**src/rtl/memory_pkg.sv**
```systemverilog
// rtl/memory_pkg.sv - shared types and byte-lane merge helper for the dual-port RAM
package memory_pkg;

  // Widest word the merge helper handles; callers size-cast in and out.
  localparam int MAXW = 1024;
  localparam int MAXB = MAXW / 8;

  typedef enum logic {CLEAR = 1'b0, IDLE = 1'b1} state_e;
  typedef enum logic {RDW_OLD = 1'b0, RDW_NEW = 1'b1} rdw_mode_e;

  // Per-byte merge of two port writes onto an old word.
  // A lane enabled by one port takes that port's byte; a lane enabled by
  // both takes port B's byte when prio is set, otherwise port A's.
  function automatic logic [MAXW-1:0] byte_merge(
    input logic [MAXW-1:0] old,
    input logic [MAXW-1:0] da,
    input logic [MAXB-1:0] bea,
    input logic [MAXW-1:0] db,
    input logic [MAXB-1:0] beb,
    input logic            prio
  );
    logic [MAXW-1:0] r;
    r = old;
    for (int i = 0; i < MAXB; i++) begin
      if (bea[i] && beb[i]) begin
        r[i*8 +: 8] = prio ? db[i*8 +: 8] : da[i*8 +: 8];
      end else if (bea[i]) begin
        r[i*8 +: 8] = da[i*8 +: 8];
      end else if (beb[i]) begin
        r[i*8 +: 8] = db[i*8 +: 8];
      end
    end
    return r;
  endfunction

endpackage

```
**src/rtl/memory_init_seq.sv**
```systemverilog
// rtl/memory_init_seq.sv - clear sequencer: walks every word writing the fill value
module memory_init_seq
  import memory_pkg::*;
#(
  parameter int N  = 32,
  parameter int D  = 16,
  parameter int A  = $clog2(D),
  parameter bit RV = 1'b0
) (
  input  logic         clk,
  input  logic         rstn,
  input  logic         init,
  output logic         busy,
  output logic         accept,
  output logic         clr_we,
  output logic [A-1:0] clr_addr,
  output logic [N-1:0] clr_data
);

  localparam logic [A-1:0] LAST = A'(D - 1);

  state_e       state;
  state_e       state_nxt;
  logic [A-1:0] cnt;
  logic [A-1:0] cnt_nxt;

  // State and clear-address registers; reset always restarts the clear from 0
  always_ff @(posedge clk or negedge rstn) begin
    if (!rstn) begin
      state <= CLEAR;
      cnt   <= '0;
    end else begin
      state <= state_nxt;
      cnt   <= cnt_nxt;
    end
  end

  // Next state: clear runs to the last word; init only takes effect from IDLE
  always_comb begin
    state_nxt = state;
    cnt_nxt   = cnt;
    case (state)
      CLEAR: begin
        if (cnt == LAST) begin
          state_nxt = IDLE;
          cnt_nxt   = '0;
        end else begin
          cnt_nxt = cnt + A'(1);
        end
      end
      IDLE: begin
        if (init) begin
          state_nxt = CLEAR;
          cnt_nxt   = '0;
        end
      end
      default: begin
        state_nxt = CLEAR;
        cnt_nxt   = '0;
      end
    endcase
  end

  // Outputs: port traffic is accepted only in IDLE and not in an init cycle
  always_comb begin
    busy     = (state == CLEAR);
    accept   = (state == IDLE) && !init;
    clr_we   = (state == CLEAR);
    clr_addr = cnt;
    clr_data = {N{RV}};
  end

endmodule

```
**src/rtl/memory_true_dual_port_be.sv**
```systemverilog
// rtl/memory_true_dual_port_be.sv - true dual-port RAM with byte enables and collision merge
module memory_true_dual_port_be
  import memory_pkg::*;
#(
  parameter int N    = 32,
  parameter int D    = 16,
  parameter int A    = $clog2(D),
  parameter int NB   = N / 8,
  parameter bit RV   = 1'b0,
  parameter int RDW  = 0,
  parameter bit PRIO = 1'b0
) (
  input  logic          clk,
  input  logic          rstn,
  input  logic          init,
  output logic          busy,
  input  logic          wrena,
  input  logic          rdena,
  input  logic [NB-1:0] bena,
  input  logic [A-1:0]  addra,
  input  logic [N-1:0]  wdata,
  output logic [N-1:0]  rdata,
  output logic          rvlda,
  input  logic          wrenb,
  input  logic          rdenb,
  input  logic [NB-1:0] benb,
  input  logic [A-1:0]  addrb,
  input  logic [N-1:0]  wdatb,
  output logic [N-1:0]  rdatb,
  output logic          rvldb,
  output logic          coll
);

  localparam logic [N-1:0] FILL     = {N{RV}};
  localparam logic [A:0]   DLIM     = (A + 1)'(D);
  localparam rdw_mode_e    RDW_MODE = (RDW != 0) ? RDW_NEW : RDW_OLD;

  logic [N-1:0] mem [D];

  logic          accept;
  logic          clr_we;
  logic [A-1:0]  clr_addr;
  logic [N-1:0]  clr_data;

  logic          ina, inb, same;
  logic          wa_ok, wb_ok, rd_a, rd_b;
  logic [NB-1:0] bea_a, beb_a, bea_b, beb_b;
  logic [N-1:0]  old_a, old_b, mrg_a, mrg_b;
  logic [N-1:0]  rd_word_a, rd_word_b;

  logic          wp_a_en;
  logic [A-1:0]  wp_a_addr;
  logic [N-1:0]  wp_a_data;

  memory_init_seq #(
    .N  (N),
    .D  (D),
    .A  (A),
    .RV (RV)
  ) u_init_seq (
    .clk      (clk),
    .rstn     (rstn),
    .init     (init),
    .busy     (busy),
    .accept   (accept),
    .clr_we   (clr_we),
    .clr_addr (clr_addr),
    .clr_data (clr_data)
  );

  // Qualify both ports, then build each port's post-write word. Each merge
  // sees the other port's lanes only when both target the same address, so
  // in a collision both ports compute the identical merged word.
  always_comb begin
    ina   = ({1'b0, addra} < DLIM);
    inb   = ({1'b0, addrb} < DLIM);
    same  = (addra == addrb);
    old_a = ina ? mem[addra] : FILL;
    old_b = inb ? mem[addrb] : FILL;
    wa_ok = accept && wrena && ina && (|bena);
    wb_ok = accept && wrenb && inb && (|benb);
    rd_a  = accept && rdena;
    rd_b  = accept && rdenb;

    bea_a = wa_ok ? bena : '0;
    beb_a = (wb_ok && same) ? benb : '0;
    bea_b = (wa_ok && same) ? bena : '0;
    beb_b = wb_ok ? benb : '0;

    mrg_a = N'(byte_merge(MAXW'(old_a), MAXW'(wdata), MAXB'(bea_a),
                          MAXW'(wdatb), MAXB'(beb_a), PRIO));
    mrg_b = N'(byte_merge(MAXW'(old_b), MAXW'(wdata), MAXB'(bea_b),
                          MAXW'(wdatb), MAXB'(beb_b), PRIO));

    if (!ina) begin
      rd_word_a = FILL;
    end else if (RDW_MODE == RDW_NEW) begin
      rd_word_a = mrg_a;
    end else begin
      rd_word_a = old_a;
    end

    if (!inb) begin
      rd_word_b = FILL;
    end else if (RDW_MODE == RDW_NEW) begin
      rd_word_b = mrg_b;
    end else begin
      rd_word_b = old_b;
    end
  end

  // Write port A is shared between the clear sequencer and port A traffic;
  // the two never overlap because traffic is refused while clearing.
  always_comb begin
    wp_a_en   = clr_we || wa_ok;
    wp_a_addr = clr_we ? clr_addr : addra;
    wp_a_data = clr_we ? clr_data : mrg_a;
  end

  // Array update; a same-address collision writes the same word twice
  always_ff @(posedge clk) begin
    if (wp_a_en) begin
      mem[wp_a_addr] <= wp_a_data;
    end
    if (wb_ok) begin
      mem[addrb] <= mrg_b;
    end
  end

  // Registered read data, valids and collision flag
  always_ff @(posedge clk or negedge rstn) begin
    if (!rstn) begin
      rdata <= FILL;
      rdatb <= FILL;
      rvlda <= 1'b0;
      rvldb <= 1'b0;
      coll  <= 1'b0;
    end else begin
      rvlda <= rd_a;
      rvldb <= rd_b;
      coll  <= wa_ok && wb_ok && same;
      if (rd_a) begin
        rdata <= rd_word_a;
      end
      if (rd_b) begin
        rdatb <= rd_word_b;
      end
    end
  end

endmodule

```
**config.mk**
```make
export PLATFORM = asap7
export DESIGN_NAME = memory_true_dual_port_be
export DESIGN_NICKNAME = d
export VERILOG_FILES = /design/src/rtl/memory_pkg.sv /design/src/rtl/memory_init_seq.sv /design/src/rtl/memory_true_dual_port_be.sv
export SDC_FILE = /design/constraint.sdc
export NUM_CORES = 1
export LEC_CHECK = 0
export BUFFER_PORTS_ARGS = -buffer_cell BUFx2_ASAP7_75t_R
export CORE_ASPECT_RATIO = 0.75
export CORE_MARGIN = 0.5
export CORE_UTILIZATION = 45
export CORNER = WC
export CTS_CLUSTER_SIZE = 24
export DETAILED_ROUTE_END_ITERATION = 7
export GPL_ROUTABILITY_DRIVEN = 0
export GPL_TIMING_DRIVEN = 0
export PLACE_DENSITY_LB_ADDON = 0.12
export SLEW_MARGIN = 20
export SYNTH_ARGS = -nofsm -noshare
export SYNTH_HDL_FRONTEND = slang
export SYNTH_SLANG_ARGS = --single-unit
export TNS_END_PERCENT = 5
```
**constraint.sdc**
```tcl
# times in ps, capacitances in fF
create_clock -name clk -period 1070 [get_ports clk]
set_clock_uncertainty 15 [all_clocks]
set_input_delay 107 -clock clk [delete_from_list [all_inputs] [get_ports clk]]
set_output_delay 107 -clock clk [all_outputs]
set_load 2 [all_outputs]
```
**asap7_excerpts/config.mk**
```make
# Excerpt of asap7/config.mk
# A value set with ?= is a default, which the design's own settings replace.
export DONT_USE_CELLS          = *x1p*_ASAP7* *xp*_ASAP7*
export DONT_USE_CELLS          += SDF* ICG*
export PLACE_DENSITY ?= 0.60
export MIN_ROUTING_LAYER       ?= M2
export MIN_CLK_ROUTING_LAYER   ?= M4
export MAX_ROUTING_LAYER       ?= M7
```
**asap7_excerpts/tech.lef**
```lef
# Excerpt of asap7/lef/asap7_tech_1x_201209.lef
LAYER M1
  TYPE ROUTING ;
  DIRECTION VERTICAL ;
  PITCH 0.036 ;
  WIDTH 0.018 ;
END M1
LAYER M2
  TYPE ROUTING ;
  DIRECTION HORIZONTAL ;
  WIDTH 0.018 ;
  PITCH 0.045 0.036 ;
END M2
LAYER M3
  TYPE ROUTING ;
  DIRECTION VERTICAL ;
  PITCH 0.036 ;
  WIDTH 0.018 ;
END M3
LAYER M4
  TYPE ROUTING ;
  DIRECTION HORIZONTAL ;
  PITCH 0.048 ;
  WIDTH 0.024 ;
END M4
LAYER M5
  TYPE ROUTING ;
  DIRECTION VERTICAL ;
  PITCH 0.048 ;
  WIDTH 0.024 ;
END M5
LAYER M6
  TYPE ROUTING ;
  DIRECTION HORIZONTAL ;
  PITCH 0.064 ;
  WIDTH 0.032 ;
END M6
LAYER M7
  TYPE ROUTING ;
  DIRECTION VERTICAL ;
  PITCH 0.064 ;
  WIDTH 0.032 ;
  TYPE ROUTING ;
  DIRECTION VERTICAL ;
END M7
# Excerpt of asap7/lef/asap7sc7p5t_28_R_1x_220121a.lef
SITE asap7sc7p5t
  CLASS CORE ;
  SIZE 0.054 BY 0.270 ;
END asap7sc7p5t
```
**asap7_excerpts/setRC.tcl**
```tcl
# Excerpt of asap7/setRC.tcl
# kohm/um and fF/um, for estimates until the routed wires are extracted.
set_layer_rc -layer M2 -resistance 4.62311E-02 -capacitance 1.84542E-01
set_layer_rc -layer M3 -resistance 3.63251E-02 -capacitance 1.53955E-01
set_layer_rc -layer M4 -resistance 2.03083E-02 -capacitance 1.89434E-01
set_layer_rc -layer M5 -resistance 1.93005E-02 -capacitance 1.71593E-01
set_layer_rc -layer M6 -resistance 1.18619E-02 -capacitance 1.76146E-01
set_layer_rc -layer M7 -resistance 1.25311E-02 -capacitance 1.47030E-01
set_wire_rc -signal -resistance 3.23151E-02 -capacitance 1.73323E-01
set_wire_rc -clock -resistance 5.13971E-02 -capacitance 1.44549E-01
```
**asap7_excerpts/cells.lib**
```liberty
/* Excerpt of the cell library that the flow read, with its values unchanged. It holds, for a
   selection of cell families, the type with the most total area after synthesis of run 1. It also
   covers part of the worst setup path after layout of run 1. Delay tables are given for some arcs
   of that path. Further tables are examples, with their first few index points only. All files have
   the units and conditions of the first. Other cells, attributes and tables are omitted. */
/* asap7/lib/NLDM/asap7sc7p5t_AO_RVT_SS_nldm_211120.lib.gz */
library (asap7sc7p5t_AO_RVT_SS_nldm_211120) {
  delay_model : table_lookup;
  capacitive_load_unit (1,ff);
  leakage_power_unit : "1pW";
  time_unit : "1ps";
  voltage_unit : "1V";
  nom_temperature : 100;
  nom_voltage : 0.63;
  operating_conditions (PVT_0P63V_100C) {
    process : 1;
    temperature : 100;
    voltage : 0.63;
  }
  power_lut_template (power_template_7x7_x1) {
    variable_1 : input_transition_time;
    variable_2 : total_output_net_capacitance;
  }
  cell (AO221x1_ASAP7_75t_R) {
    area : 0.1458;
    leakage_power () {
      value : 1552.65;
    }
    pin (Y) {
      direction : output;
      function : "(A1 * A2) + (B1 * B2) + (C)";
      internal_power () {
        related_pin : "C";
        when : "(!A1 * !A2 * !B1 * !B2)";
        rise_power (power_template_7x7_x1) {
          index_1 ("5, 10, 20");
          index_2 ("0.72, 1.44");
          values ( \
            "0.0803944, 0.0831683", \
            "0.0791177, 0.0819606", \
            "0.0761658, 0.0785536" \
          );
        }
      }
    }
    pin (A1) {
      direction : input;
      capacitance : 0.437155;
    }
    pin (A2) {
      direction : input;
      capacitance : 0.404668;
    }
    pin (B1) {
      direction : input;
      capacitance : 0.483656;
    }
    pin (B2) {
      direction : input;
      capacitance : 0.451061;
    }
    pin (C) {
      direction : input;
      capacitance : 0.447895;
    }
  }
}
/* asap7/lib/NLDM/asap7sc7p5t_OA_RVT_SS_nldm_211120.lib.gz */
library (asap7sc7p5t_OA_RVT_SS_nldm_211120) {
  cell (OA211x2_ASAP7_75t_R) {
    area : 0.11664;
    leakage_power () {
      value : 2244.72;
    }
    pin (Y) {
      direction : output;
      function : "(A1 * B * C) + (A2 * B * C)";
    }
    pin (A1) {
      direction : input;
      capacitance : 0.452518;
    }
    pin (A2) {
      direction : input;
      capacitance : 0.481403;
    }
    pin (B) {
      direction : input;
      capacitance : 0.364942;
    }
    pin (C) {
      direction : input;
      capacitance : 0.375156;
    }
  }
}
/* asap7/lib/NLDM/asap7sc7p5t_SEQ_RVT_SS_nldm_220123.lib */
library (asap7sc7p5t_SEQ_RVT_SS_nldm_220123) {
  lu_table_template (delay_template_7x7) {
    variable_1 : input_net_transition;
    variable_2 : total_output_net_capacitance;
  }
  power_lut_template (passive_power_template_7x1) {
    variable_1 : input_transition_time;
  }
  cell (DFFASRHQNx1_ASAP7_75t_R) {
    area : 0.37908;
    pin (QN) {
      direction : output;
      function : "IQN";
      timing () {
        related_pin : "CLK";
        timing_sense : non_unate;
        timing_type : rising_edge;
        cell_fall (delay_template_7x7) {
          index_1 ("5, 10, 20, 40, 80, 160, 320");
          index_2 ("0.72, 1.44, 2.88, 5.76, 11.52, 23.04, 46.08");
          values ( \
            "80.3453, 89.6984, 103.894, 124.444, 157.11, 215.258, 327.35", \
            "82.1774, 91.5516, 105.75, 126.286, 158.988, 217.08, 329.112", \
            "85.879, 95.2297, 109.433, 129.978, 162.66, 220.817, 332.963", \
            "92.7843, 102.134, 116.347, 136.878, 169.595, 227.733, 339.94", \
            "103.8, 113.186, 127.4, 147.952, 180.674, 238.76, 350.848", \
            "119.48, 128.851, 143.06, 163.615, 196.357, 254.443, 366.515", \
            "141.763, 151.05, 165.217, 185.76, 218.484, 276.574, 388.898" \
          );
        }
      }
    }
    pin (CLK) {
      direction : input;
      capacitance : 0.433982;
    }
    pin (D) {
      direction : input;
      capacitance : 0.527811;
    }
    pin (RESETN) {
      direction : input;
      capacitance : 0.704025;
    }
    pin (SETN) {
      direction : input;
      capacitance : 1.02641;
    }
    ff (IQN,IQNN) {
      clear : "!SETN";
      clocked_on : "CLK";
      next_state : "!D";
      preset : "!RESETN";
    }
  }
  cell (DFFHQNx1_ASAP7_75t_R) {
    area : 0.2916;
    leakage_power () {
      value : 3148.24;
    }
    pin (QN) {
      direction : output;
      function : "IQN";
    }
    pin (CLK) {
      direction : input;
      capacitance : 0.446638;
      internal_power () {
        when : "(!D * !QN)";
        fall_power (passive_power_template_7x1) {
          index_1 ("5, 10");
          values ( \
            "0.451302, 0.449199" \
          );
        }
      }
    }
    pin (D) {
      direction : input;
      capacitance : 0.524726;
    }
    ff (IQN,IQNN) {
      clocked_on : "CLK";
      next_state : "!D";
    }
  }
}
/* asap7/lib/NLDM/asap7sc7p5t_SIMPLE_RVT_SS_nldm_211120.lib.gz */
library (asap7sc7p5t_SIMPLE_RVT_SS_nldm_211120) {
  lu_table_template (delay_template_7x7_x1) {
    variable_1 : input_net_transition;
    variable_2 : total_output_net_capacitance;
  }
  cell (AND3x1_ASAP7_75t_R) {
    area : 0.08748;
    pin (Y) {
      direction : output;
      function : "(A * B * C)";
      timing () {
        related_pin : "C";
        timing_sense : positive_unate;
        timing_type : combinational;
        cell_rise (delay_template_7x7_x1) {
          index_1 ("5, 10, 20, 40, 80, 160, 320");
          index_2 ("0.72, 1.44, 2.88, 5.76, 11.52, 23.04, 46.08");
          values ( \
            "34.1671, 40.0659, 50.325, 69.287, 106.292, 179.949, 327.05", \
            "35.3801, 41.2775, 51.5243, 70.4893, 107.495, 181.143, 328.236", \
            "37.4584, 43.3285, 53.571, 72.5493, 109.565, 183.218, 330.315", \
            "41.2338, 47.1267, 57.3482, 76.3289, 113.352, 187.009, 334.128", \
            "47.3412, 53.3992, 63.8947, 83.0765, 120.132, 193.68, 340.797", \
            "56.6691, 63.0106, 73.7099, 93.0475, 130.483, 204.179, 351.303", \
            "70.0145, 76.8904, 88.2058, 107.824, 145.312, 219.354, 366.719" \
          );
        }
      }
    }
    pin (A) {
      direction : input;
      capacitance : 0.548668;
    }
    pin (B) {
      direction : input;
      capacitance : 0.511133;
    }
    pin (C) {
      direction : input;
      capacitance : 0.510343;
    }
  }
}
```
# Use of the excerpt's cells after synthesis of run 1
[synth_cells_by_type]
columns = ["cell_type", "count", "total_area_um2"]
rows = [
  ["DFFHQNx1", 512, 149.299],
  ["AO221x1", 374, 54.529],
  ["OA211x2", 353, 41.174],
  ["DFFASRHQNx1", 72, 27.294],
  ["AND3x1", 106, 9.273],
  ["types not in the excerpt (44)", 3231, 306.034],
  ["all cells", 4648, 587.603],
]

# Cell delays on the worst setup path of the routed design of run 1
# With extracted wires. A load is pins plus wire; the timer also models wire resistance, so a delay can differ from the table's value at that load.
[layout_launch]
path_kind = "register to register"
launch_clk_at_ps = 148.6
[layout_arcs]
columns = ["cell_type", "arc", "edges", "input_wire_delay_ps", "input_transition_ps", "output_load_fF", "cell_delay_ps", "t_out_ps"]
rows = [
  ["DFFASRHQNx1", "CLK to QN", "rise to fall", 0.0, 23.7, 5.27, 127.5, 276.1],
  ["NOR2x2", "A to Y", "fall to rise", 0.3, 85.4, 8.83, 55.1, 331.5],
  ["AND3x1", "C to Y", "rise to rise", 4.8, 85.0, 0.61, 47.0, 383.3],
  ["BUFx3", "A to Y", "rise to rise", 0.0, 19.7, 13.80, 52.9, 436.2],
  ["AO22x2", "B2 to Y", "rise to rise", 6.0, 77.7, 7.93, 74.3, 516.4],
  ["AND3x1", "A to Y", "rise to rise", 2.1, 68.9, 11.68, 120.9, 639.4],
  ["AND2x2", "B to Y", "rise to rise", 2.8, 181.3, 1.82, 64.8, 707.1],
  ["BUFx2", "A to Y", "rise to rise", 0.1, 26.4, 18.05, 83.1, 790.3],
  ["BUFx2", "A to Y", "rise to rise", 4.6, 143.6, 18.06, 110.4, 905.3],
  ["AO221x1", "B1 to Y", "rise to rise", 8.5, 145.3, 0.89, 68.8, 982.6],
]
[layout_capture]
t_arrival_ps = 982.7
required_time_ps = 1173.0
setup_slack_ps = 190.3

==> results of run 1 <==
## kinds of logic after synthesis
group                     count (synthesis)
DFF                                     584
AOI/OAI and AO/OA                      2046
and+or+nand+nor                        1093
xor gates and xnor gates                 10
buffers and inverters                   914
other                                     1
## power groups by stage
stage | Combinational (mW) | Sequential, mW | Clock [mW]
3_5_place_dp | 1.28 | 1.15 | 0
2_1_floorplan | 0.998 | 1.12 | 0
6_report | 1.35 | 1.15 | 0.454
5_1_grt | 1.35 | 1.15 | 0.459
4_1_cts | 1.29 | 1.14 | 0.442
3_3_place_gp | 1.28 | 1.16 | 0
## metal layers
layer / vias up / GRT usage [%] / wire (µm)
M7: - / 0.536 / 77
M6: 33 / 4.79 / 928
M5: 515 / 7.19 / 1640
M4: 2004 / 27.4 / 8480
M3: 9557 / 43.6 / 12300
M2: 32000 / 53.8 / 9070
M1: 17800 / - / -
## worst min-delay path, stage by stage
cell and delay, ps:
BUFx2_ASAP7_75t_R 31, AO21x1_ASAP7_75t_R 35, OA21x2_ASAP7_75t_R 24
## worst paths after layout
path / cells after the start / slack (ps) / to
min in group asynchronous: 3 / 11 / rdatb[8]$_DFFE_PN0P_
setup reg to reg: 9 / 190 / mem[1][15]$_DFFE_PP_
hold reg to reg: 1 / 66 / mem[6][10]$_DFFE_PP_
setup / recovery: 9 / 190 / mem[1][15]$_DFFE_PP_
max in group asynchronous: 4 / 926 / rdatb[17]$_DFFE_PN0P_
hold / removal: 3 / 10 / rdatb[27]$_DFFE_PN0P_
## cell usage in the layout (no fill, tap or decap), types with 8 or more instances in the layout
cell type	instances
BUFx16f_ASAP7_75t_R	34
OA211x2_ASAP7_75t_R	353
BUFx3_ASAP7_75t_R	107
INVx1_ASAP7_75t_R	402
BUFx2_ASAP7_75t_R	509
OA21x2_ASAP7_75t_R	196
DFFASRHQNx1_ASAP7_75t_R	72
OR2x2_ASAP7_75t_R	62
DFFHQNx1_ASAP7_75t_R	512
AO222x2_ASAP7_75t_R	28
AO211x2_ASAP7_75t_R	22
OA22x2_ASAP7_75t_R	9
BUFx4f_ASAP7_75t_R	13
AO22x1_ASAP7_75t_R	106
AOI21x1_ASAP7_75t_R	30
BUFx6f_ASAP7_75t_R	28
AO32x1_ASAP7_75t_R	59
OR4x1_ASAP7_75t_R	15
OR3x1_ASAP7_75t_R	112
NOR2x1_ASAP7_75t_R	78
AOI211x1_ASAP7_75t_R	8
OAI21x1_ASAP7_75t_R	33
AO21x1_ASAP7_75t_R	438
AND3x1_ASAP7_75t_R	106
NAND2x1_ASAP7_75t_R	406
AOI22x1_ASAP7_75t_R	33
OA33x2_ASAP7_75t_R	54
TIEHIx1_ASAP7_75t_R	72
OAI22x1_ASAP7_75t_R	280
AO221x1_ASAP7_75t_R	374
AND2x2_ASAP7_75t_R	292
## flip-flops by register name, indices dropped and copies added (netlist names)
register and count:
coll 1, mem 512, rdata 32, rdatb 32
rvlda 1, rvldb 1, u_init_seq.clr_addr 4, u_init_seq.state 1
## metrics by stage
step | cells | utilization (%)
floorplan | 4719 | -
global placement | 5152 | 47.2
detailed placement | 5156 | 47.2
CTS | 5224 | 48.5
global route | 5224 | 48.5
finish | 5224 | 48.5
## cell type report
class / count / area share, %
well taps: 288 / 1.34
multi-input cells: 3149 / 56.1
flip-flops and latches: 584 / 28.2
repair buffers: 151 / 1.85
tie cells: 72 / 0.502
clock buffers: 53 / 2.42
plain buffers: 507 / 6.63
clock inverters: 13 / 0.193
inverters: 407 / 2.85
==> run summary, run 1 <==
The final antenna diode count is 0. Setup violations remaining at the end of the flow were counted as 0. In the final timing run, aggregate negative setup slack is 0 ps.

Summing the sequential cell areas from Yosys gives 30.1% of the chip area. The number of clock buffers added by TritonCTS is 36. During placement, the flow inserted port buffers numbering 145.

The switching portion of total power came out at 38.3%. Sorting the synthesized cells by area gives the leading types as DFFHQNx1_ASAP7_75t_R (25%), AO221x1_ASAP7_75t_R (9.3%), OA211x2_ASAP7_75t_R (7.0%). The detailed-route wire length came out at 32.5 mm. The remaining number of nets flagged by the antenna check after routing is 0. The quantity of gates resized following cts came out at 0.

The startpoint identified for the worst register-to-register timing path is u_init_seq.state$_DFF_PN0_. The via count of the first global-routing pass is 46400. The leakage power of the design came out at 7740 nW. The detailed-route vias per instance came out at 11.9. The internal power is 1.81 mW. After layout, the worst setup slack is 190 ps. The register area came out at 177 µm². In the synthesized netlist, the cells that appear most often are DFFHQNx1_ASAP7_75t_R (512), AO21x1_ASAP7_75t_R (438), NAND2x1_ASAP7_75t_R (406), INVx1_ASAP7_75t_R (402), AO221x1_ASAP7_75t_R (374).

The synthesized-area fraction occupied by ao, oa, aoi and oai cells came out at 43.1%. In this run the power density over the cells is 4700 nW/µm². The DRC violation count after routing came out at 0. The placed instances occupy a cell area of 611 µm².

The critical path is of the reg2reg type. The proportion of register bits with asynchronous set or reset after synthesis came out at 12.3%. The root buffer cell chosen for the clock tree is BUFx8_ASAP7_75t_R. Clock-pin slew was measured on the worst setup and hold paths at 27 ps. The half-perimeter wire length of the detailed placement result came out at 23.8 mm. The number of synthesis warnings came out at 1. Headroom to the max-slew limit came out at 15.2%. Across all hold checks on the routed design, the worst slack comes to 9.71 ps. The share of the clock period used by the worst path is 82.2%. The number of cells produced by synthesis is 4648.

For this design, the sink count on the clock tree is 584. The post-layout total power came out at 2.95 mW. The final instance area is 627 µm². The highest cell delay on the worst timing path came out at 128 ps.

The combinational family with the most area after synthesis is compound AO/OA/AOI/OAI gates. At the pin with the least slew margin, the transition time is 271 ps. The fraction of final layout cells sized beyond drive strength 1 is 36.2%.

The worst min-delay path startpoint is rdenb. Among all stages on the critical path, the largest delay is contributed by DFFASRHQNx1_ASAP7_75t_R. The number of buffers on the longest clock path is 3. The combinational power share came out at 45.7%.

The first routing iteration left 2376 violations. The most frequent cell after synthesis is DFFHQNx1_ASAP7_75t_R. The average footprint of a synthesized cell is 0.126 µm². The floorplan step defined a core boundary enclosing 1290 µm². From synthesis to final layout, the design area changed by 6.73%. In this run the worst hold path is classified as in2reg. The final period demand of the worst path is 880 ps. The first-pass GRT wire length came out at 40.4 mm. The average wire per cell in the routed design came out at 6.22 µm. The run finished with clean final reports.

The count of pins on the block boundary is 155. Data on the critical path arrives at its endpoint at 983 ps. STA classifies the critical path startpoint as a flip-flop. The initial standard-cell utilization of the core came out at 45.5%. Of the total synthesized cell area, the portion taken by AND, OR, NAND and NOR gates is 16.5%. The site row count is 115. The share of total power in sequential cells is 38.9%. The biggest area contributor in the post-synthesis netlist is DFFHQNx1_ASAP7_75t_R. The kind of capture point of the worst setup path is a flip-flop.

The pre-CTS worst setup slack came out at 262 ps. The portion of total power attributed to the clock network came out at 15.4%. Summing the areas of all fa, ha and maj instances in the mapped netlist gives 0% of the synthesized area.

The xor and xnor fraction of the mapped netlist area came out at 0.273%. For this run, the detailed router's first-pass iteration total came to 5. The largest fanout on the critical path is 10. The number of nets in the layout came out at 4995. The fill cell total of the finished layout came out at 6891. The H-tree was split into 2 levels. Based on the critical path, the design can be clocked at up to 1140 MHz. The overall via count from detail_route came out at 61900. The worst vdd rail ir drop is 0.00187 V. For this run, the leading register cell type out of synthesis is DFFHQNx1_ASAP7_75t_R. The number of post-CTS setup repair buffers came out at 0. The die height came out at 32.3 µm. The max-capacitance violation count came out at 0.

Entering global routing, the biggest net connects 31 pins. Setup repair after global routing left no endpoint under its margin. The post-synth design cell area came out at 588 µm². On the critical path the largest part of the delay comes from simple AND/OR/NAND/NOR gates. The sum of overflow across all layers after global routing is 0. In this run, synthesis produced a sequential element count of 584. TritonCTS built the clock tree.

The area share of the largest cell type after synthesis came out at 25.4%. The total buffers and inverters traversed by the critical path came out at 3. For the worst setup path, the data required time is 1173 ps.

The overall die area came out at 1380 µm². The hold buffer count at cts came out at 2. The count of cell types in the netlist is 49. Traced cell by cell, the critical path runs through NOR2x2, AND3x1, BUFx3, AO22x2, AND3x1, AND2x2, BUFx2, BUFx2, AO221x1. In this run the worst setup path begins at u_init_seq.state$_DFF_PN0_. For this design the total switching power over the nets is 1.13 mW. The area of the multi-input gates came out at 352 µm². The overall track demand over capacity in global routing is 27.0%.

The number of endpoints with negative hold slack in the final report is 0. The count of pins over their slew limit was 0. The floorplan die width is 42.7 µm. The clock network latency to the later pin of the worst-skew pair is 149 ps.
No activity file was read; power rests on OpenSTA's default activity.
==> run 2, diff against run 1 <==
Clock period 1070 ps to 910 ps, I/O delays scaled along.
==> run 2 against run 1 <==
  * Global-route usage about the same
  * Design area barely moved
  * Combinational power rose by 17%
  * Clock power increased by 18%
  * Sequential cell count stayed put
==> run summary, run 2 (same netlist as run 1, synthesis figures left out) <==
The flow ran to the end, and the final reports show no timing, DRC or antenna violations. The worst setup path is captured at a flip-flop. The overall die area is 1380 µm².

The floorplan core area came out at 1290 µm². The switching portion of total power came out at 38.3%. In this run the number of H-tree levels came out at 2. The overall via count from detail_route came out at 61600. The M2 wire length is 9.07 mm. The number of nets in the layout came out at 4999. After global routing the overflow that remains totals 0. The share of the clock period used by the worst path came out at 97.0%. Clock latency on the worst-skew pair, taken at its later pin, is 151 ps. The M3 wire length came out at 12.3 mm. The internal power is 2.13 mW. The internal reg-to-reg setup slack is 27 ps. The worst setup path is launched from a flip-flop. The overall track demand over capacity in global routing is 27.0%. The worst hold path was traced through 3 stages. The path class of the tightest hold or removal check is in2reg. The portion of total power attributed to the clock network came out at 15.4%. The count of pins over their slew limit is 0.

The actual slew at the worst max-slew pin came out at 280 ps. The via count of the first global-routing pass is 46400. Cells with a size suffix above 1 make up 36.3% of the layout. The final instance area is 627 µm².

The required time reported for the critical path endpoint came out at 1012 ps. The worst relative slew slack came out at 12.5%. The repair_antennas step left the layout with diodes totalling 0. The combinational power share came out at 45.7%. The site row count came out at 115.

The worst setup path is of the reg2reg kind. The total length of routed M4 wires is 8.50 mm. Adding up every negative setup slack in the final design gives 0 ps. The remaining number of nets flagged by the antenna check after routing is 0. The worst register-to-register path has a depth of 9. The detailed-route wire length is 32.5 mm. The fill cell total of the finished layout is 6892. Setup repair after global routing left no endpoint under its margin. The clock-pin slew reported for the worst setup and hold paths after clock tree synthesis came out at 31 ps. Leaving out fill and tap cells, the most frequent cells in the layout are BUFx2_ASAP7_75t_R (513), DFFHQNx1_ASAP7_75t_R (512), AO21x1_ASAP7_75t_R (438). The number of buffers on the longest clock path came out at 3. In the final layout, the registers with the most flip-flops are mem x512, rdata x32, rdatb x32. CTS placed an instance of BUFx8_ASAP7_75t_R at the clock tree root. The largest net degree at the start of global routing is 31. The first-pass iteration count of the detailed router is 8. The number of endpoints with negative hold slack in the final report came out at 0.

The half-perimeter wire length of the detailed placement result came out at 23.8 mm. The area growth from synthesis to layout came out at 6.78%. For the worst setup path, the data arrival time is 984 ps. The number of post-CTS setup repair buffers is 0. The count of pins on the block boundary came out at 155.

The clock drives 584 sinks. The DRC violation count after routing came out at 0. In this run the critical register-to-register path is launched from u_init_seq.state$_DFF_PN0_. The number of design-rule violations left by the first detailed-router iteration came out at 2642. The library cell used most frequently in the layout, excluding fill and tap cells, is BUFx2_ASAP7_75t_R. The CTS buffer count is 36. The path with the worst hold slack has its endpoint at mem[13][5]$_DFFE_PP_. The number of flip-flops in the largest register came out at 512.

The die height is 32.3 µm. After detailed routing, the average wire length per cell comes to 6.21 µm. TritonCTS built the clock tree. The total of endpoints with negative setup slack in the final report is 0. Sequential cells burn 38.9% of the power. The number of buffers inserted by port buffering is 145. The maximum operating frequency came out at 1130 MHz. For this design the static power due to leakage is 7750 nW. The largest fanout on the critical path is 10. After detailed placement, the total cell area comes to 611 µm². Dividing the detail-routed via count by the number of cells gives 11.8. The startpoint identified for the worst hold timing path is wdatb[5]. The first global-routing pass estimated 40.4 mm of wire. The initial standard-cell utilization of the core came out at 45.5%. The max-capacitance violation count is 0. The endpoint of the worst-slack reg-to-reg timing path is mem[1][15]$_DFFE_PP_. Subtracting the final worst setup slack from the clock period gives 883 ps. The largest register by flop count is mem. The net switching power figure is 1.33 mW. The floorplan die width came out at 42.7 µm. The cell area power density came out at 5520 nW/µm². The worst vdd rail ir drop came out at 0.00220 V.
run 2: changes by cell type in the layout (fill, tap and decap cells not counted), sizes merged:
cell / change
BUF: +4
run 2: per-layer routing:
metal / track usage (%) / up-vias / part of all wire, %
M1: - / 17800 / -
M7: 0.536 / - / 0.27
M6: 4.79 / 38 / 2.7
M2: 53.8 / 31700 / 28
M4: 27.4 / 1990 / 26
M3: 43.6 / 9576 / 38
M5: 7.16 / 488 / 5.0
run 2: worst max path at each step:
| stage | startpoint | to | slack (ps) |
|---|---|---|---|
| 4_1_cts | u_init_seq.state$_DFF_PN0_ | mem[1][15]$_DFFE_PP_ | 110 |
| 2_1_floorplan | u_init_seq.state$_DFF_PN0_ | mem[1][10]$_DFFE_PP_ | 323 |
| 5_1_grt | u_init_seq.state$_DFF_PN0_ | mem[1][15]$_DFFE_PP_ | 75 |
| 3_3_place_gp | u_init_seq.state$_DFF_PN0_ | mem[1][14]$_DFFE_PP_ | 119 |
| 6_report | u_init_seq.state$_DFF_PN0_ | mem[1][15]$_DFFE_PP_ | 27 |
| 3_5_place_dp | u_init_seq.state$_DFF_PN0_ | mem[1][8]$_DFFE_PP_ | 117 |
run 2: critical path, stage by stage, from the launching register on:
cell	delay (ps)
DFFASRHQNx1_ASAP7_75t_R	126
NOR2x2_ASAP7_75t_R	54
AND3x1_ASAP7_75t_R	47
BUFx3_ASAP7_75t_R	52
AO22x2_ASAP7_75t_R	74
AND3x1_ASAP7_75t_R	122
AND2x2_ASAP7_75t_R	65
BUFx2_ASAP7_75t_R	85
BUFx2_ASAP7_75t_R	111
AO221x1_ASAP7_75t_R	70
run 2: final cells by class:
type                            count  area [µm²]  share of cell area (%)
Multi-Input combinational cell   3149         352                    56.0
Sequential cell                   584         177                    28.1
Buffer                            507        41.6                    6.63
Inverter                          407        17.9                    2.85
Clock buffer                       53        15.2                    2.42
Timing Repair Buffer              155        11.9                    1.90
Tap cell                          288        8.40                    1.34
Tie cell                           72        3.15                   0.502
Clock inverter                     13        1.21                   0.193
run 2: power by group through the flow:
stage	Combinational [mW]	Clock (mW)	Sequential [mW]
floorplan	1.17	0	1.31
finish	1.58	0.534	1.35
global placement	1.50	0	1.36
global route	1.59	0.539	1.35
CTS	1.51	0.519	1.34
detailed placement	1.51	0	1.36
run 2: through the flow:
| stage | hold WS [ps] | worst slack (ps) | cells | utilization [%] | power (mW) |
|---|---|---|---|---|---|
| 6_report | 5.04 | 27.5 | 5228 | 48.5 | 3.46 |
| 5_1_grt | 0.549 | 75.0 | 5228 | 48.5 | 3.48 |
| 4_1_cts | 0.208 | 110 | 5228 | 48.5 | 3.37 |
| 3_5_place_dp | 64.5 | 117 | 5156 | 47.2 | 2.86 |
| 3_3_place_gp | 62.1 | 119 | 5152 | 47.2 | 2.86 |
| 2_1_floorplan | 47.8 | 323 | 4719 | - | 2.49 |
run 2: what timing repair did:
action | 4_1_cts | 5_1_grt
hold endpoints to repair | 24 | 0
gates resized for setup | 0 | 0
hold buffers | 6 | 0
==> run 3, diff against run 2 <==
--- a/config.mk
+++ b/config.mk
@@ -8,2 +8,4 @@
 export BUFFER_PORTS_ARGS = -buffer_cell BUFx2_ASAP7_75t_R
+export CELL_PAD_IN_SITES_DETAIL_PLACEMENT = 1
+export CELL_PAD_IN_SITES_GLOBAL_PLACEMENT = 1
 export CORE_ASPECT_RATIO = 0.75
==> constraint.sdc (replaced) <==
# times in ps, capacitances in fF
create_clock -name clk -period 910 [get_ports clk]
set_clock_uncertainty 15 [all_clocks]
set_input_delay 136.5 -clock clk [delete_from_list [all_inputs] [get_ports clk]]
set_output_delay 136.5 -clock clk [all_outputs]
set_load 2 [all_outputs]
==> run 3 against run 2 <==
  * Design area decreased by 0.19%
  * Clock power decreased by 6.0%
  * Critical path type unchanged
  * Count of clock-buffer cells in the layout up 1
  * Worst setup slack improved by 9.1 ps
  * Global-route usage rose by 1.3 points
  * Critical path depth did not move
  * Non-clock buffer count down 3
  * Utilization decreased by 0.093 points
==> run summary, run 3 (same netlist as run 1, synthesis figures left out) <==
The flow ran to the end, and the final reports show no timing, DRC or antenna violations. The number of buffers inserted by port buffering is 145. The critical path ends at mem[1][15]$_DFFE_PP_. The number of instances in the placed design came out at 5156. The fraction of final layout cells sized beyond drive strength 1 came out at 36.3%.

For the final routed database, the setup TNS stands at 0 ps. Setup repair after global routing left no endpoint under its margin. The total length of routed M4 wires came out at 9.01 mm. The largest registers in the layout are mem x512, rdata x32, rdatb x32. The actual slew at the worst max-slew pin is 285 ps.

The first-pass GRT wire length is 42.4 mm. Once the clock tree was built, the setup fixing pass inserted 0 buffers. The M3 wire length is 13.1 mm. The path category of the worst min-delay check is in2async.

The count of pins on the block boundary came out at 155. The overall die area is 1380 µm². The total of endpoints with negative setup slack in the final report is 0.

The overall track demand over capacity in global routing came out at 28.3%. The die height is 32.3 µm. The via count of the first global-routing pass came to 47900.

The fill cell total of the finished layout came out at 8584. The initial standard-cell utilization of the core came out at 45.5%. The tree is rooted in a BUFx8_ASAP7_75t_R.

The remaining number of nets flagged by the antenna check after routing is 0. The max-capacitance violation count is 0. The final layout contains 4997 nets. The number of antenna diodes in the final layout is 0. The number of flip-flops in the largest register came out at 512. The largest fanout on the critical path is 10. Leaving out fill and tap cells, the most frequent cell in the layout is DFFHQNx1_ASAP7_75t_R. The highest metal layer with signal wires is M7. The detailed router placed 62800 vias in this run. The detailed-route vias per instance is 12.0. The smallest clock period supported by the final layout is computed as 873 ps. Static timing analysis puts the maximum clock frequency at 1140 MHz.

The TritonCTS clock tree is built. Ranked by flip-flop count, first place goes to mem. The average wire per cell in the routed design is 6.51 µm. The count of cells in the finished layout, fillers not included, comes to 5227. The clock-pin slew reported for the worst setup and hold paths after clock tree synthesis is 25 ps. The die is 42.7 µm wide. The site row count is 115. The number of endpoints with negative hold slack in the final report is 0.

Measured in cells, the most critical reg-to-reg path has a length of 9. The leakage power of the design is 7710 nW. Clock latency on the worst-skew pair, taken at its later pin, is 155 ps.

The M2 wire length is 9.87 mm. In this run the register-to-register setup slack is 37 ps. The detailed-route wire length is 34.0 mm.

The H-tree depth is 2. The first-pass iteration count of the detailed router came out at 8. The hold buffer count at cts came out at 1. The DRC violation count after routing is 0. The endpoint of the worst-slack reg-to-reg timing path is mem[1][15]$_DFFE_PP_.

The number of sinks handled by clock tree synthesis is 584. The number of buffers on the longest clock path is 3. The area growth from synthesis to layout came out at 6.57%. Tracing the worst setup path back leads to its startpoint at u_init_seq.state$_DFF_PN0_.

The worst relative slew slack came out at 11.1%. The half-perimeter wire length of the detailed placement result is 24.9 mm. The share of the clock period used by the worst path is 96.0%. The core region is 1290 µm². STA classifies the critical path endpoint as a flip-flop. STA classifies the critical path startpoint as a flip-flop. At the worst endpoint, the arrival time is 978 ps. In this run the critical register-to-register path is launched from u_init_seq.state$_DFF_PN0_. The largest net degree at the start of global routing came out at 29. In the layout the commonest cells are DFFHQNx1_ASAP7_75t_R (512), BUFx2_ASAP7_75t_R (510), AO21x1_ASAP7_75t_R (438).

The sum of overflow across all layers after global routing came out at 0. The setup path with the least slack is of type reg2reg. The required time reported for the critical path endpoint is 1014 ps.

The number of design-rule violations left by the first detailed-router iteration is 2358. Across the VDD grid, the largest voltage drop is 0.00188 V. The cell area power density is 5510 nW/µm².

The quantity of gates resized following cts is 0. The count of pins over their slew limit is 0. The CTS buffer count came out at 37.
[run 3: changes by cell type in the layout (fill, tap and decap cells not counted), moves of 2 or more]
cell and delta:
BUFx4f_ASAP7_75t_R +6, BUFx10_ASAP7_75t_R -2, INVx6_ASAP7_75t_R +2, BUFx24_ASAP7_75t_R -6
BUFx2_ASAP7_75t_R -3, BUFx16f_ASAP7_75t_R +2
[run 3: worst min-delay path by stage]
| stage | endpoint | slack (ps) | from | depth (start not counted) |
|---|---|---|---|---|
| global route | rdata[2]$_DFFE_PN0P_ | 5 | rstn | 2 |
| finish | rdata[2]$_DFFE_PN0P_ | 5 | rstn | 2 |
| global placement | mem[6][10]$_DFFE_PP_ | 62 | mem[6][10]$_DFFE_PP_ | 1 |
| CTS | rdata[7]$_DFFE_PN0P_ | 6 | rstn | 2 |
| floorplan | mem[6][10]$_DFFE_PP_ | 60 | mem[6][10]$_DFFE_PP_ | 1 |
| detailed placement | mem[6][10]$_DFFE_PP_ | 63 | mem[6][10]$_DFFE_PP_ | 1 |
[run 3: per-stage QoR]
step	power (mW)	setup slack, ps	utilization, %	instance area (µm²)	hold WS (ps)
after CTS	3.35	105	48.4	626	5.88
after floorplan	2.49	302	-	591	59.5
after detailed placement	2.88	69.8	47.2	611	63.1
after global routing	3.46	79.0	48.4	626	5.34
after global placement	2.87	71.6	47.2	610	61.8
final	3.45	36.5	48.4	626	4.87
[run 3: routing by layer]
layer,vias up,global-route usage [%]
M3,9620,46.7
M2,33200,58.7
M1,17800,-
M6,10,0.928
M5,346,7.50
M4,1888,28.0
M7,-,0
[run 3: worst max-delay path, stage by stage, from the launching register on]
cell and delay (ps):
DFFASRHQNx1_ASAP7_75t_R 128, NOR2x2_ASAP7_75t_R 55, AND3x1_ASAP7_75t_R 48, BUFx3_ASAP7_75t_R 53, AO22x2_ASAP7_75t_R 67, AND3x1_ASAP7_75t_R 119, AND2x2_ASAP7_75t_R 67, BUFx2_ASAP7_75t_R 83
BUFx2_ASAP7_75t_R 110, AO221x1_ASAP7_75t_R 65
[run 3: report_power, final]
part           switching [mW]  total [mW]  internal (mW)
clock                   0.253       0.502          0.249
combinational           0.853        1.60          0.742
sequential              0.242        1.35           1.10
[run 3: cell type report]
class / instances / area, µm² / area share [%]
Inverter: 407 / 17.9 / 2.85
Tie cell: 72 / 3.15 / 0.503
Clock buffer: 54 / 13.5 / 2.16
Multi-Input combinational cell: 3149 / 352 / 56.1
Buffer: 507 / 41.6 / 6.64
Timing Repair Buffer: 152 / 11.8 / 1.89
Sequential cell: 584 / 177 / 28.2
Clock inverter: 14 / 1.78 / 0.284
Tap cell: 288 / 8.40 / 1.34
